$ cat src/rtl/rob_commit_unit.sv
// rob_commit_unit
//   In-order commit stage: an 8-entry reorder buffer together with the
//   architectural register file (ARF) and register alias table (RAT).
//   Issue allocates entries at the tail in program order, execute writes
//   results back by tag, and the head entry retires into the ARF once its
//   result is present.
//
// Handshake: an allocation is accepted on a rising edge where
//   alloc_valid && alloc_ready; alloc_ready reflects the registered count
//   only, so a commit in the same cycle never frees room for that cycle's
//   allocation. execute_done has no back-pressure: a broadcast is taken or
//   silently ignored in the cycle it is presented.
//
// Ports:
//   clk1, rst                      clock (rising edge), synchronous active-high reset
//   alloc_valid/_dest_reg, in_type allocation request, destination, op type
//   alloc_ready, alloc_tag         ROB not full, tag of the next allocation
//   execute_done, dest_tag, out    result broadcast (tag, value)
//   arf_rd_addr/_data/_tag         combinational ARF / RAT read port
//   commit_valid/_tag/_reg/        one-cycle retire pulse with the retired
//   _value/_type                   entry's registered fields
module rob_commit_unit #(
   parameter int ROB_DEPTH = 8,
   parameter int DATA_W    = 6,
   parameter int TAG_W     = 6,
   parameter int NREG      = 8,
   parameter int REG_W     = 3
) (
   input  logic              clk1,
   input  logic              rst,
   input  logic              alloc_valid,
   input  logic [REG_W-1:0]  alloc_dest_reg,
   input  logic [2:0]        in_type,
   output logic              alloc_ready,
   output logic [TAG_W-1:0]  alloc_tag,
   input  logic              execute_done,
   input  logic [TAG_W-1:0]  dest_tag,
   input  logic [DATA_W-1:0] out,
   input  logic [REG_W-1:0]  arf_rd_addr,
   output logic [DATA_W-1:0] arf_rd_data,
   output logic [TAG_W-1:0]  arf_rd_tag,
   output logic              commit_valid,
   output logic [TAG_W-1:0]  commit_tag,
   output logic [REG_W-1:0]  commit_reg,
   output logic [DATA_W-1:0] commit_value,
   output logic [2:0]        commit_type
);

   localparam int IDX_W = $clog2(ROB_DEPTH);
   localparam int CNT_W = $clog2(ROB_DEPTH + 1);
   localparam logic [TAG_W-1:0] L_DEPTH_TAG = TAG_W'(ROB_DEPTH);
   localparam logic [CNT_W-1:0] L_DEPTH_CNT = CNT_W'(ROB_DEPTH);
   localparam logic [IDX_W-1:0] L_LAST_IDX  = IDX_W'(ROB_DEPTH - 1);

   // ROB entry state
   logic [ROB_DEPTH-1:0] r_busy;
   logic [ROB_DEPTH-1:0] r_ready;
   logic [REG_W-1:0]     r_dest  [ROB_DEPTH];
   logic [2:0]           r_type  [ROB_DEPTH];
   logic [DATA_W-1:0]    r_value [ROB_DEPTH];

   logic [IDX_W-1:0]     r_head;
   logic [IDX_W-1:0]     r_tail;
   logic [CNT_W-1:0]     r_count;

   // Architectural state
   logic [DATA_W-1:0]    r_arf [NREG];
   logic [TAG_W-1:0]     r_rat [NREG];

   logic                 r_commit_valid;
   logic [TAG_W-1:0]     r_commit_tag;
   logic [REG_W-1:0]     r_commit_reg;
   logic [DATA_W-1:0]    r_commit_value;
   logic [2:0]           r_commit_type;

   logic                 w_alloc;
   logic                 w_commit;
   logic                 w_wb_ok;
   logic [IDX_W-1:0]     w_wb_idx;
   logic [TAG_W-1:0]     w_head_tag;
   logic [TAG_W-1:0]     w_tail_tag;
   logic [REG_W-1:0]     w_head_reg;
   logic [IDX_W-1:0]     w_head_next;
   logic [IDX_W-1:0]     w_tail_next;

   assign alloc_ready = (r_count != L_DEPTH_CNT);
   assign w_alloc     = alloc_valid && alloc_ready;
   // Commit looks only at pre-edge state, so a result written back at this
   // edge can retire no earlier than the following edge.
   assign w_commit    = r_busy[r_head] && r_ready[r_head];

   assign w_wb_idx    = IDX_W'(dest_tag - TAG_W'(1));
   assign w_wb_ok     = execute_done && (dest_tag != '0) &&
                        (dest_tag <= L_DEPTH_TAG) && r_busy[w_wb_idx];

   assign w_head_tag  = TAG_W'(r_head) + TAG_W'(1);
   assign w_tail_tag  = TAG_W'(r_tail) + TAG_W'(1);
   assign w_head_reg  = r_dest[r_head];
   assign w_head_next = (r_head == L_LAST_IDX) ? '0 : r_head + IDX_W'(1);
   assign w_tail_next = (r_tail == L_LAST_IDX) ? '0 : r_tail + IDX_W'(1);

   assign alloc_tag    = w_tail_tag;
   assign arf_rd_data  = r_arf[arf_rd_addr];
   assign arf_rd_tag   = r_rat[arf_rd_addr];

   assign commit_valid = r_commit_valid;
   assign commit_tag   = r_commit_tag;
   assign commit_reg   = r_commit_reg;
   assign commit_value = r_commit_value;
   assign commit_type  = r_commit_type;

   always_ff @(posedge clk1) begin
      if (rst) begin
         r_busy         <= '0;
         r_ready        <= '0;
         r_head         <= '0;
         r_tail         <= '0;
         r_count        <= '0;
         r_commit_valid <= 1'b0;
         r_commit_tag   <= '0;
         r_commit_reg   <= '0;
         r_commit_value <= '0;
         r_commit_type  <= '0;
         for (int i = 0; i < ROB_DEPTH; i++) begin
            r_dest[i]  <= '0;
            r_type[i]  <= '0;
            r_value[i] <= '0;
         end
         for (int i = 0; i < NREG; i++) begin
            r_arf[i] <= '0;
            r_rat[i] <= '0;
         end
      end else begin
         if (w_wb_ok) begin
            r_value[w_wb_idx] <= out;
            r_ready[w_wb_idx] <= 1'b1;
         end

         r_commit_valid <= w_commit;
         // Placed after the writeback so retiring the head wins over a
         // late overwrite of the same entry in this cycle.
         if (w_commit) begin
            r_arf[w_head_reg] <= r_value[r_head];
            // A younger in-flight producer keeps its RAT mapping.
            if (r_rat[w_head_reg] == w_head_tag) begin
               r_rat[w_head_reg] <= '0;
            end
            r_busy[r_head]  <= 1'b0;
            r_ready[r_head] <= 1'b0;
            r_head          <= w_head_next;
            r_commit_tag    <= w_head_tag;
            r_commit_reg    <= w_head_reg;
            r_commit_value  <= r_value[r_head];
            r_commit_type   <= r_type[r_head];
         end

         // Placed after the commit so a same-register rename overrides the
         // commit's RAT clear.
         if (w_alloc) begin
            r_busy[r_tail]        <= 1'b1;
            r_ready[r_tail]       <= 1'b0;
            r_dest[r_tail]        <= alloc_dest_reg;
            r_type[r_tail]        <= in_type;
            r_rat[alloc_dest_reg] <= w_tail_tag;
            r_tail                <= w_tail_next;
         end

         case ({w_alloc, w_commit})
            2'b10:   r_count <= r_count + CNT_W'(1);
            2'b01:   r_count <= r_count - CNT_W'(1);
            default: r_count <= r_count;
         endcase
      end
   end

endmodule

$ cat config.mk
export PLATFORM = ihp-sg13g2
export DESIGN_NAME = rob_commit_unit
export DESIGN_NICKNAME = d
export VERILOG_FILES = /design/src/rtl/rob_commit_unit.sv
export SDC_FILE = /design/constraint.sdc
export NUM_CORES = 1
export LEC_CHECK = 0
export BUFFER_PORTS_ARGS = -buffer_cell sg13g2_buf_2
export CAP_MARGIN = 10
export CORE_MARGIN = 35
export CORE_UTILIZATION = 34
export DETAILED_ROUTE_END_ITERATION = 7
export HOLD_SLACK_MARGIN = 0.05
export PLACE_DENSITY = 0.55
export SYNTH_ARGS = -nofsm -noshare
export SYNTH_HDL_FRONTEND = slang
export SYNTH_SLANG_ARGS = --single-unit
$ cat constraint.sdc
create_clock -name clk1 -period 1.88 [get_ports clk1]
set_input_delay 0.188 -clock clk1 [delete_from_list [all_inputs] [get_ports clk1]]
set_output_delay 0.188 -clock clk1 [all_outputs]
set_load 0.05 [all_outputs]
==> results.sh, run 1 <==
export IMPL_netlist_instances=1130
export IMPL_synth_ff_latch_count=219
export IMPL_io_pins=63
export IMPL_cp_max_fo=8
export IMPL_hpwl_um=33100
export IMPL_gp_congestion=0.473
export IMPL_totalWireLength_um=43900
export IMPL_worst_pin_slew_ns=0.440
export IMPL_layout_nets=1485
export IMPL_ys_top_cells_by_count="dfrbpq_1, mux2_1, buf_1"
export IMPL_metal3RoutedLength_um=20100
export IMPL_synth_most_common_cell="dfrbpq_1"
export IMPL_initial_utilization_pct=34.6
export IMPL_final_min_clock_period_ns=2.00
export IMPL_htree_levels=2
export IMPL_coreArea_um2=61300
export IMPL_yosys_warnings=1
export IMPL_grt_pass1_wl_um=65700
export IMPL_drv_fanout=0
export IMPL_post_route_period_util_pct=106
export IMPL_hold_path_depth=3
export IMPL_rsz0062_at_grt="yes"
export IMPL_hold_path_class="in -> reg"
export IMPL_via_count=8508
export IMPL_place_area_um2=23400
export IMPL_drive_gt1_share_pct=9.60
export IMPL_routed_top_layer="Metal4"
export IMPL_tap_cells=0
export IMPL_reg_top3="r_arf: 48 flops, r_value: 48 flops, r_rat: 32 flops"
export IMPL_setup_violations=32
export IMPL_leakage_nw=2380
export IMPL_io_buffers=56
export IMPL_clk_pin_slew_ns=0.03
export IMPL_overflow=0
export IMPL_clock_path_buffers=3
export IMPL_cp_num_cells=13
export IMPL_required_ns=2.08
export IMPL_power_density_nw_per_um2=467
export IMPL_slowest_stage="mux4_1"
export IMPL_die_area_um2=102000
export IMPL_syn_to_final_growth_pct=17.4
export IMPL_finalMaxSlewViolations=0
export IMPL_status="finished, violations left"
export IMPL_cts_sinks=219
export IMPL_viasPerCell=5.83
export IMPL_ff2ff_setup_slack_ns=-0.12
export IMPL_synth_cell_type_count=36
export IMPL_synthTopCellsByArea="dfrbpq_1, mux2_1, mux4_1, nor2b_1, buf_1"
export IMPL_r2r_end="r_rat[6][1]"
export IMPL_ant_nets=0
export IMPL_violations="negative setup slack"
export IMPL_clockRootBuffer="buf_8"
export IMPL_path_cells="buf_1, mux4_1, mux2_2, buf_1, or3_1, a21oi_1, or4_1, and4_1, o21ai_1, buf_4, a221oi_1, buf_2, o21ai_1"
export IMPL_setup_slack_ns=-0.115
export IMPL_clock_latency_ns=0.32
export IMPL_cp_start_kind="register"
export IMPL_cpPeakStageDelay_ns=0.23
export IMPL_antenna_found_initial=0
export IMPL_ctsHoldBuffers=0
export IMPL_die_y_um=320
export IMPL_crit_family="buffers and inverters"
export IMPL_cts_made_buffers=33
export IMPL_syn_avg_cell_area_um2=18.8
export IMPL_fmax_mhz=501
export IMPL_pre_cts_slack_ns=-0.153
export IMPL_max_cap_violations=0
export IMPL_num_rows=65
export IMPL_critPathKind="reg -> reg"
export IMPL_grt_max_degree=9
export IMPL_hold_viol_final=0
export IMPL_drt_iter0_drc=355
export IMPL_whs_ns=0.126
export IMPL_drc=0
export IMPL_dr_pass1_iters=4
export IMPL_grt_pass1_vias=9033
export IMPL_yosysTopAreaCellShare_pct=50.5
export IMPL_syn_area_um2=21200
export IMPL_wl_metal2_um=23100
export IMPL_worstPathArrival_ns=2.19
export IMPL_power_total_mw=11.6
export IMPL_slew_limit_headroom_pct=82.5
export IMPL_cts_tree="built"
export IMPL_diodes=0
export IMPL_die_w_um=320
export IMPL_vdd_ir_drop_max_v=0.0146
export IMPL_synthFlopType="dfrbpq_1"
export IMPL_fillers=3796
export IMPL_critPathCaptureType="register"
export IMPL_yosysSeqAreaShare_pct=50.5
export IMPL_worstRegToRegCells=13
export IMPL_worst_clock_skew_ns=0.0174
export IMPL_track_usage_pct=5.49
export IMPL_yosys_area_top_type="dfrbpq_1"
export IMPL_wl_metal4_um=680
export IMPL_fin_area_um2=24900
export IMPL_avgRoutedWirePerCell_um=30.1
export IMPL_endpoint="r_rat[6][1]"
export IMPL_critPathBufInv=4
-- tightest hold or removal path, stage by stage --
cell and delay [ns]:
buf_2 0.11, nand4_1 0.06, o21ai_1 0.04
-- worst min path at each step --
stage          slack, ns      endpoint         startpoint
6_report            0.13   r_rat[6][3]  alloc_dest_reg[2]
4_1_cts             0.11   r_rat[6][3]  alloc_dest_reg[2]
5_1_grt             0.11  r_type[7][2]         in_type[2]
3_5_place_dp        0.28    r_ready[1]         r_ready[1]
3_3_place_gp        0.28    r_ready[4]         r_ready[4]
2_1_floorplan       0.27    r_ready[4]         r_ready[4]
-- layer usage --
| layer | track usage (%) | up-vias |
|---|---|---|
| Metal4 | 0 | 0 |
| Metal3 | 9.31 | 98 |
| Metal5 | 0 | - |
| Metal1 | - | 4539 |
| Metal2 | 13.0 | 3871 |
-- kinds of logic after synthesis --
family | count (synthesis) | synth area share [%]
AO/OA/AOI/OAI | 146 | 6.95
XOR/XNOR | 9 | 0.615
buffers and inverters | 186 | 6.52
flip-flops | 219 | 50.5
multiplexers | 165 | 18.2
other | 2 | 0.0683
AND/OR/NAND/NOR | 403 | 17.1
-- layout by cell type, fill, tap and decap left out, types with 2 or more instances in the layout --
| cell type | instances |
|---|---|
| a21oi_1 | 42 |
| a221oi_1 | 13 |
| a22oi_1 | 41 |
| and2_1 | 14 |
| and3_1 | 4 |
| and4_1 | 2 |
| buf_1 | 103 |
| buf_16 | 29 |
| buf_2 | 86 |
| buf_4 | 6 |
| buf_8 | 7 |
| dfrbpq_1 | 218 |
| inv_1 | 60 |
| mux2_1 | 118 |
| mux2_2 | 3 |
| mux4_1 | 44 |
| nand2_1 | 83 |
| nand2b_1 | 14 |
| nand3_1 | 33 |
| nand3b_1 | 39 |
| nor2_1 | 47 |
| nor2b_1 | 107 |
| nor3_1 | 29 |
| nor3_2 | 2 |
| nor4_1 | 4 |
| o21ai_1 | 48 |
| or2_1 | 13 |
| or3_1 | 6 |
| tiehi | 219 |
| tielo | 6 |
| xnor2_1 | 9 |
-- report_power, final --
| part | internal (mW) | switching, mW | total [mW] |
|---|---|---|---|
| clock network | 2.42 | 1.38 | 3.80 |
| registers | 6.54 | 0.0738 | 6.61 |
| logic | 0.473 | 0.751 | 1.22 |
-- layout make-up --
cell class              count  area [um2]  area share (%)
clock buffers              34        1430            5.75
inverters                  61         334            1.34
multi-input cells         723        9140            36.7
flip-flops and latches    219       10700            43.0
tie cells                 225        1630            6.55
repair buffers            197        1660            6.67
-- metrics by stage --
stage | utilization, % | setup TNS, ns | std cells
after floorplan | - | 0 | 1353
after global placement | 38.2 | -2.99 | 1424
after detailed placement | 38.2 | -4.26 | 1424
after CTS | 40.6 | -2.18 | 1459
after global routing | 40.7 | -7.05 | 1459
final | 40.7 | -2.91 | 1459
-- what timing repair did --
action	4_1_cts	5_1_grt
pin swaps	37	7
setup buffers	1	0
gates resized for setup	7	5
setup endpoints to repair	32	74
No activity file was read; power rests on OpenSTA's default activity.
==> run 2, diff against run 1 <==
- PLACE_DENSITY: 0.55 -> unset
- PLACE_DENSITY_LB_ADDON: unset -> 0.3
==> run 2 against run 1 <==
Effect of this change:
- clock skew fell by 0.0099 ns
- routed wire length fell by 0.99%
- sequential cell count did not move
- combinational power about the same
- fmax is 4.5% lower
- the flow still finishes with violations (negative setup slack)
- global-route usage hardly changed
- register-to-register slack got worse by 0.09 ns
- clock power is essentially flat
==> results.sh, run 2 (synthesis gave the netlist of run 1 again) <==
export IMPL_drive_gt1_share_pct=9.45
export IMPL_post_route_util_pct=40.7
export IMPL_cts_made_buffers=33
export IMPL_critPathKind="reg -> reg"
export IMPL_final_min_clock_period_ns=2.09
export IMPL_fmax_mhz=479
export IMPL_worst_pin_slew_ns=0.471
export IMPL_layout_common_cells="tiehi, dfrbpq_1, mux2_1"
export IMPL_worst_clock_skew_ns=0.00751
export IMPL_initial_utilization_pct=34.6
export IMPL_max_cap_violations=0
export IMPL_hold_path_class="in -> reg"
export IMPL_avgRoutedWirePerCell_um=29.7
export IMPL_clock_path_buffers=3
export IMPL_vdd_ir_drop_max_v=0.00560
export IMPL_cp_max_fo=8
export IMPL_hpwl_um=33000
export IMPL_grt_use_metal2_pct=13.0
export IMPL_ant_nets=0
export IMPL_status="finished, violations left"
export IMPL_cts_tree="built"
export IMPL_cts_sinks=219
export IMPL_grt_pass1_wl_um=65200
export IMPL_die_area_um2=102000
export IMPL_slowest_stage="mux4_1"
export IMPL_power_density_nw_per_um2=466
export IMPL_worstRegToRegCells=13
export IMPL_pre_cts_slack_ns=-0.177
export IMPL_cp_num_cells=13
export IMPL_gp_congestion=0.485
export IMPL_via_count=8491
export IMPL_use_metal3_pct=9.10
export IMPL_critPathBufInv=4
export IMPL_viasPerCell=5.81
export IMPL_rsz0062_at_grt="yes"
export IMPL_track_usage_pct=5.46
export IMPL_dr_pass1_iters=5
export IMPL_finalMaxSlewViolations=0
export IMPL_worstPathArrival_ns=2.27
export IMPL_slew_limit_headroom_pct=81.2
export IMPL_endpoint="r_rat[6][0]"
export IMPL_layout_nets=1487
export IMPL_grt_util_metal4_pct=0.0492
export IMPL_num_rows=65
export IMPL_overflow=0
export IMPL_clock_latency_ns=0.31
export IMPL_required_ns=2.06
export IMPL_reg_top3="r_arf: 48 flops, r_value: 48 flops, r_rat: 32 flops"
export IMPL_whs_ns=0.122
export IMPL_critPathCaptureType="register"
export IMPL_setup_violations=32
export IMPL_cpPeakStageDelay_ns=0.24
export IMPL_die_y_um=320
export IMPL_antenna_found_initial=0
export IMPL_drv_fanout=0
export IMPL_tap_cells=0
export IMPL_drt_iter0_drc=405
export IMPL_crit_family="multiplexers"
export IMPL_syn_to_final_growth_pct=17.4
export IMPL_ff2ff_setup_slack_ns=-0.21
export IMPL_gr_max_usage_layer="Metal2"
export IMPL_setup_slack_ns=-0.209
export IMPL_diodes=0
export IMPL_final_common_cell="tiehi"
export IMPL_leakage_nw=2390
export IMPL_hold_viol_final=0
export IMPL_post_route_period_util_pct=111
export IMPL_grt_pass1_vias=8939
export IMPL_clockRootBuffer="buf_8"
export IMPL_htree_levels=2
export IMPL_coreArea_um2=61300
export IMPL_drc=0
export IMPL_path_cells="buf_8, mux4_1, mux2_2, buf_2, and2_1, mux2_1, a221oi_1, xnor2_1, nand3_1, buf_4, a221oi_1, buf_2, o21ai_1"
export IMPL_cp_start_kind="register"
export IMPL_clk_pin_slew_ns=0.03
export IMPL_r2r_end="r_rat[6][0]"
export IMPL_io_buffers=56
export IMPL_violations="negative setup slack"
export IMPL_io_pins=63
export IMPL_grt_max_degree=9
export IMPL_totalWireLength_um=43500
export IMPL_die_w_um=320
-- run 2: cell types whose count changed in the layout (fill, tap and decap cells not counted), sizes merged --
cell and delta:
buf +2
-- run 2: how the worst min path moves through the flow --
stage | slack, ns | endpoint | start | cells after the start
floorplan | 0.27 | r_ready[4] | r_ready[4] | 2
global placement | 0.28 | r_ready[0] | r_ready[0] | 2
detailed placement | 0.28 | r_ready[0] | r_ready[0] | 2
CTS | 0.09 | r_type[5][0] | in_type[0] | 3
global route | 0.1 | r_type[7][0] | in_type[0] | 3
finish | 0.12 | r_type[7][2] | in_type[2] | 3
-- run 2: cell type report --
type / instances / area, um2
inverter: 61 / 334
multi-input combinational: 723 / 9130
timing repair buffer: 199 / 1680
clock buffer: 34 / 1430
fill: 3756 / 36400
tie: 225 / 1630
sequential: 219 / 10700
-- run 2: where the power goes --
part	total (mW)	internal [mW]	switching, mW
Sequential	6.61	6.54	0.0755
Clock	3.77	2.42	1.35
Combinational	1.24	0.481	0.756
Total	11.6	9.44	2.18
-- run 2: repair_timing --
action / 4_1_cts / 5_1_grt
setup endpoints to repair: 32 / 73
hold buffers: 0 / 0
pin swaps: 3 / 4
resized for setup: 4 / 8
setup buffers: 0 / 0
-- run 2: per-stage QoR --
step	TNS, ns	std cells	power [mW]	instance area (um2)
after floorplan	0	1353	7.54	22900
after global placement	-2.59	1427	7.88	23500
after detailed placement	-4.46	1427	7.89	23500
after CTS	-3.60	1461	11.7	24900
after global routing	-8.63	1461	12.0	24900
final	-5.03	1461	11.6	24900
-- run 2: per-layer routing --
layer	part of all wire [%]	vias up	routed length, um
Metal5	0	-	0
Metal4	1.7	0	730
Metal3	46	126	19800
Metal2	53	3827	22900
Metal1	-	4538	-
-- run 2: worst register-to-register path, stage by stage (launching register included) --
cell and delay, ns:
dfrbpq_1 0.18, buf_8 0.10, mux4_1 0.25, mux2_2 0.21, buf_2 0.11, and2_1 0.07
mux2_1 0.11, a221oi_1 0.15, xnor2_1 0.14, nand3_1 0.11, buf_4 0.12, a221oi_1 0.18
buf_2 0.15, o21ai_1 0.08
==> run 3, diff against run 2 <==
- CELL_PAD_IN_SITES_DETAIL_PLACEMENT: unset -> 1
- CELL_PAD_IN_SITES_GLOBAL_PLACEMENT: unset -> 2
- CTS_BUF_LIST: unset -> sg13g2_buf_8
==> run 3 against run 2 <==
Effect of this change:
- the run still ends with negative setup slack unresolved
- global-route usage is 0.39 points higher
- sequential cell count unchanged
- power down 11%
- utilization fell by 1.0 points
- routed wire length rose by 6.3%
- combinational power barely moved
- final area shrank 2.5%
- setup slack gained 0.096 ns
==> results.sh, run 3 (synthesis gave the netlist of run 1 again) <==
export IMPL_ctsHoldBuffers=0
export IMPL_die_area_um2=102000
export IMPL_cts_sinks=219
export IMPL_hpwl_um=35100
export IMPL_cts_made_buffers=33
export IMPL_coreArea_um2=61300
export IMPL_hold_path_depth=2
export IMPL_drv_fanout=0
export IMPL_finalMaxSlewViolations=0
export IMPL_clock_path_buffers=3
export IMPL_power_total_mw=10.3
export IMPL_hold_viol_final=0
export IMPL_via_count=8366
export IMPL_layout_common_cells="tiehi, dfrbpq_1, mux2_1"
export IMPL_initial_utilization_pct=34.6
export IMPL_worst_clock_skew_ns=0.0157
export IMPL_violations="negative setup slack"
export IMPL_worst_pin_slew_ns=0.594
export IMPL_drc=0
export IMPL_rsz0062_at_grt="yes"
export IMPL_grt_pass1_vias=9460
export IMPL_critPathCaptureType="register"
export IMPL_status="finished, violations left"
export IMPL_grt_max_degree=9
export IMPL_overflow=0
export IMPL_required_ns=2.04
export IMPL_final_min_clock_period_ns=1.99
export IMPL_slew_limit_headroom_pct=76.3
export IMPL_final_common_cell="tiehi"
export IMPL_power_density_nw_per_um2=425
export IMPL_hold_path_class="in -> reg"
export IMPL_worstRegToRegCells=13
export IMPL_post_route_period_util_pct=106
export IMPL_clockRootBuffer="buf_8"
export IMPL_cp_max_fo=8
export IMPL_worstPathArrival_ns=2.16
export IMPL_dr_pass1_iters=4
export IMPL_tns_ns=-2.80
export IMPL_whs_ns=0.0987
export IMPL_pre_cts_slack_ns=-0.173
export IMPL_io_buffers=56
export IMPL_io_pins=63
export IMPL_cts_tree="built"
export IMPL_setup_violations=32
export IMPL_critPathKind="reg -> reg"
export IMPL_viasPerCell=5.74
export IMPL_vdd_ir_drop_max_v=0.0146
export IMPL_track_usage_pct=5.85
export IMPL_clock_latency_ns=0.28
export IMPL_avgRoutedWirePerCell_um=31.7
export IMPL_layout_nets=1483
export IMPL_drive_gt1_share_pct=10.2
export IMPL_die_y_um=320
export IMPL_grt_pass1_wl_um=69800
export IMPL_fmax_mhz=502
export IMPL_setup_slack_ns=-0.113
export IMPL_clk_pin_slew_ns=0.04
export IMPL_max_cap_violations=0
export IMPL_antenna_found_initial=0
export IMPL_die_w_um=320
export IMPL_drt_iter0_drc=264
export IMPL_ant_nets=0
export IMPL_reg_top3="r_arf: 48 flops, r_value: 48 flops, r_rat: 32 flops"
export IMPL_fillers=4226
export IMPL_diodes=0
export IMPL_totalWireLength_um=46200
export IMPL_gp_congestion=0.485
export IMPL_num_rows=65
export IMPL_htree_levels=2
export IMPL_cp_start_kind="register"
export IMPL_leakage_nw=2280
export IMPL_tap_cells=0
export IMPL_syn_to_final_growth_pct=14.5
[run 3: timing repair]
| item | 4_1_cts | 5_1_grt |
|---|---|---|
| gates resized for setup | 6 | 12 |
| pin swaps | 37 | 10 |
| setup buffers | 1 | 0 |
| endpoints found under the setup margin | 32 | 56 |
[run 3: per-layer routing]
layer | track usage [%] | wire [um] | vias up
Metal3 | 10.1 | 21400 | 61
Metal5 | 0 | 0 | -
Metal2 | 13.5 | 24400 | 3776
Metal1 | - | - | 4529
Metal4 | 0.0287 | 369 | 0
[run 3: per-stage QoR]
step / util (%) / std cells / cell area (um2)
after global placement: 38.2 / 1422 / 23400
after floorplan: - / 1353 / 22900
final: 39.7 / 1457 / 24300
after detailed placement: 38.2 / 1422 / 23400
after global routing: 39.7 / 1457 / 24300
after CTS: 39.6 / 1457 / 24300
[run 3: layout make-up]
| cell class | instances | area [um2] | share of cell area [%] |
|---|---|---|---|
| Sequential cell | 219 | 10700 | 44.1 |
| Multi-Input combinational cell | 723 | 9150 | 37.6 |
| Timing Repair Buffer | 195 | 1690 | 6.93 |
| Tie cell | 225 | 1630 | 6.71 |
| Clock buffer | 33 | 778 | 3.20 |
| Inverter | 61 | 334 | 1.37 |
| Clock inverter | 1 | 10.9 | 0.0448 |
[run 3: critical path: stages, from the launching register on]
cell and delay, ns:
dfrbpq_2 0.19, buf_8 0.09, mux4_1 0.22, mux2_2 0.19
buf_2 0.10, nor2b_1 0.07, a221oi_1 0.15, a21o_1 0.15
and4_1 0.16, o21ai_1 0.07, buf_4 0.11, a221oi_1 0.17
buf_2 0.14, o21ai_1 0.07
[run 3: worst paths after layout]
kind | from | end | slack, ns
worst max-delay path | register | r_rat[2][1] | -0.11
worst min-delay path | rst | r_count[3] | 0.1
worst max register to register | register | r_rat[2][1] | -0.11
worst min register to register | r_ready[0] | r_ready[0] | 0.29
[run 3: power by group]
group          internal, mW  total (mW)  switching [mW]
clock                  1.30        2.49            1.19
combinational         0.485        1.24           0.752
sequential             6.52        6.61          0.0821
total                  8.31        10.3            2.02
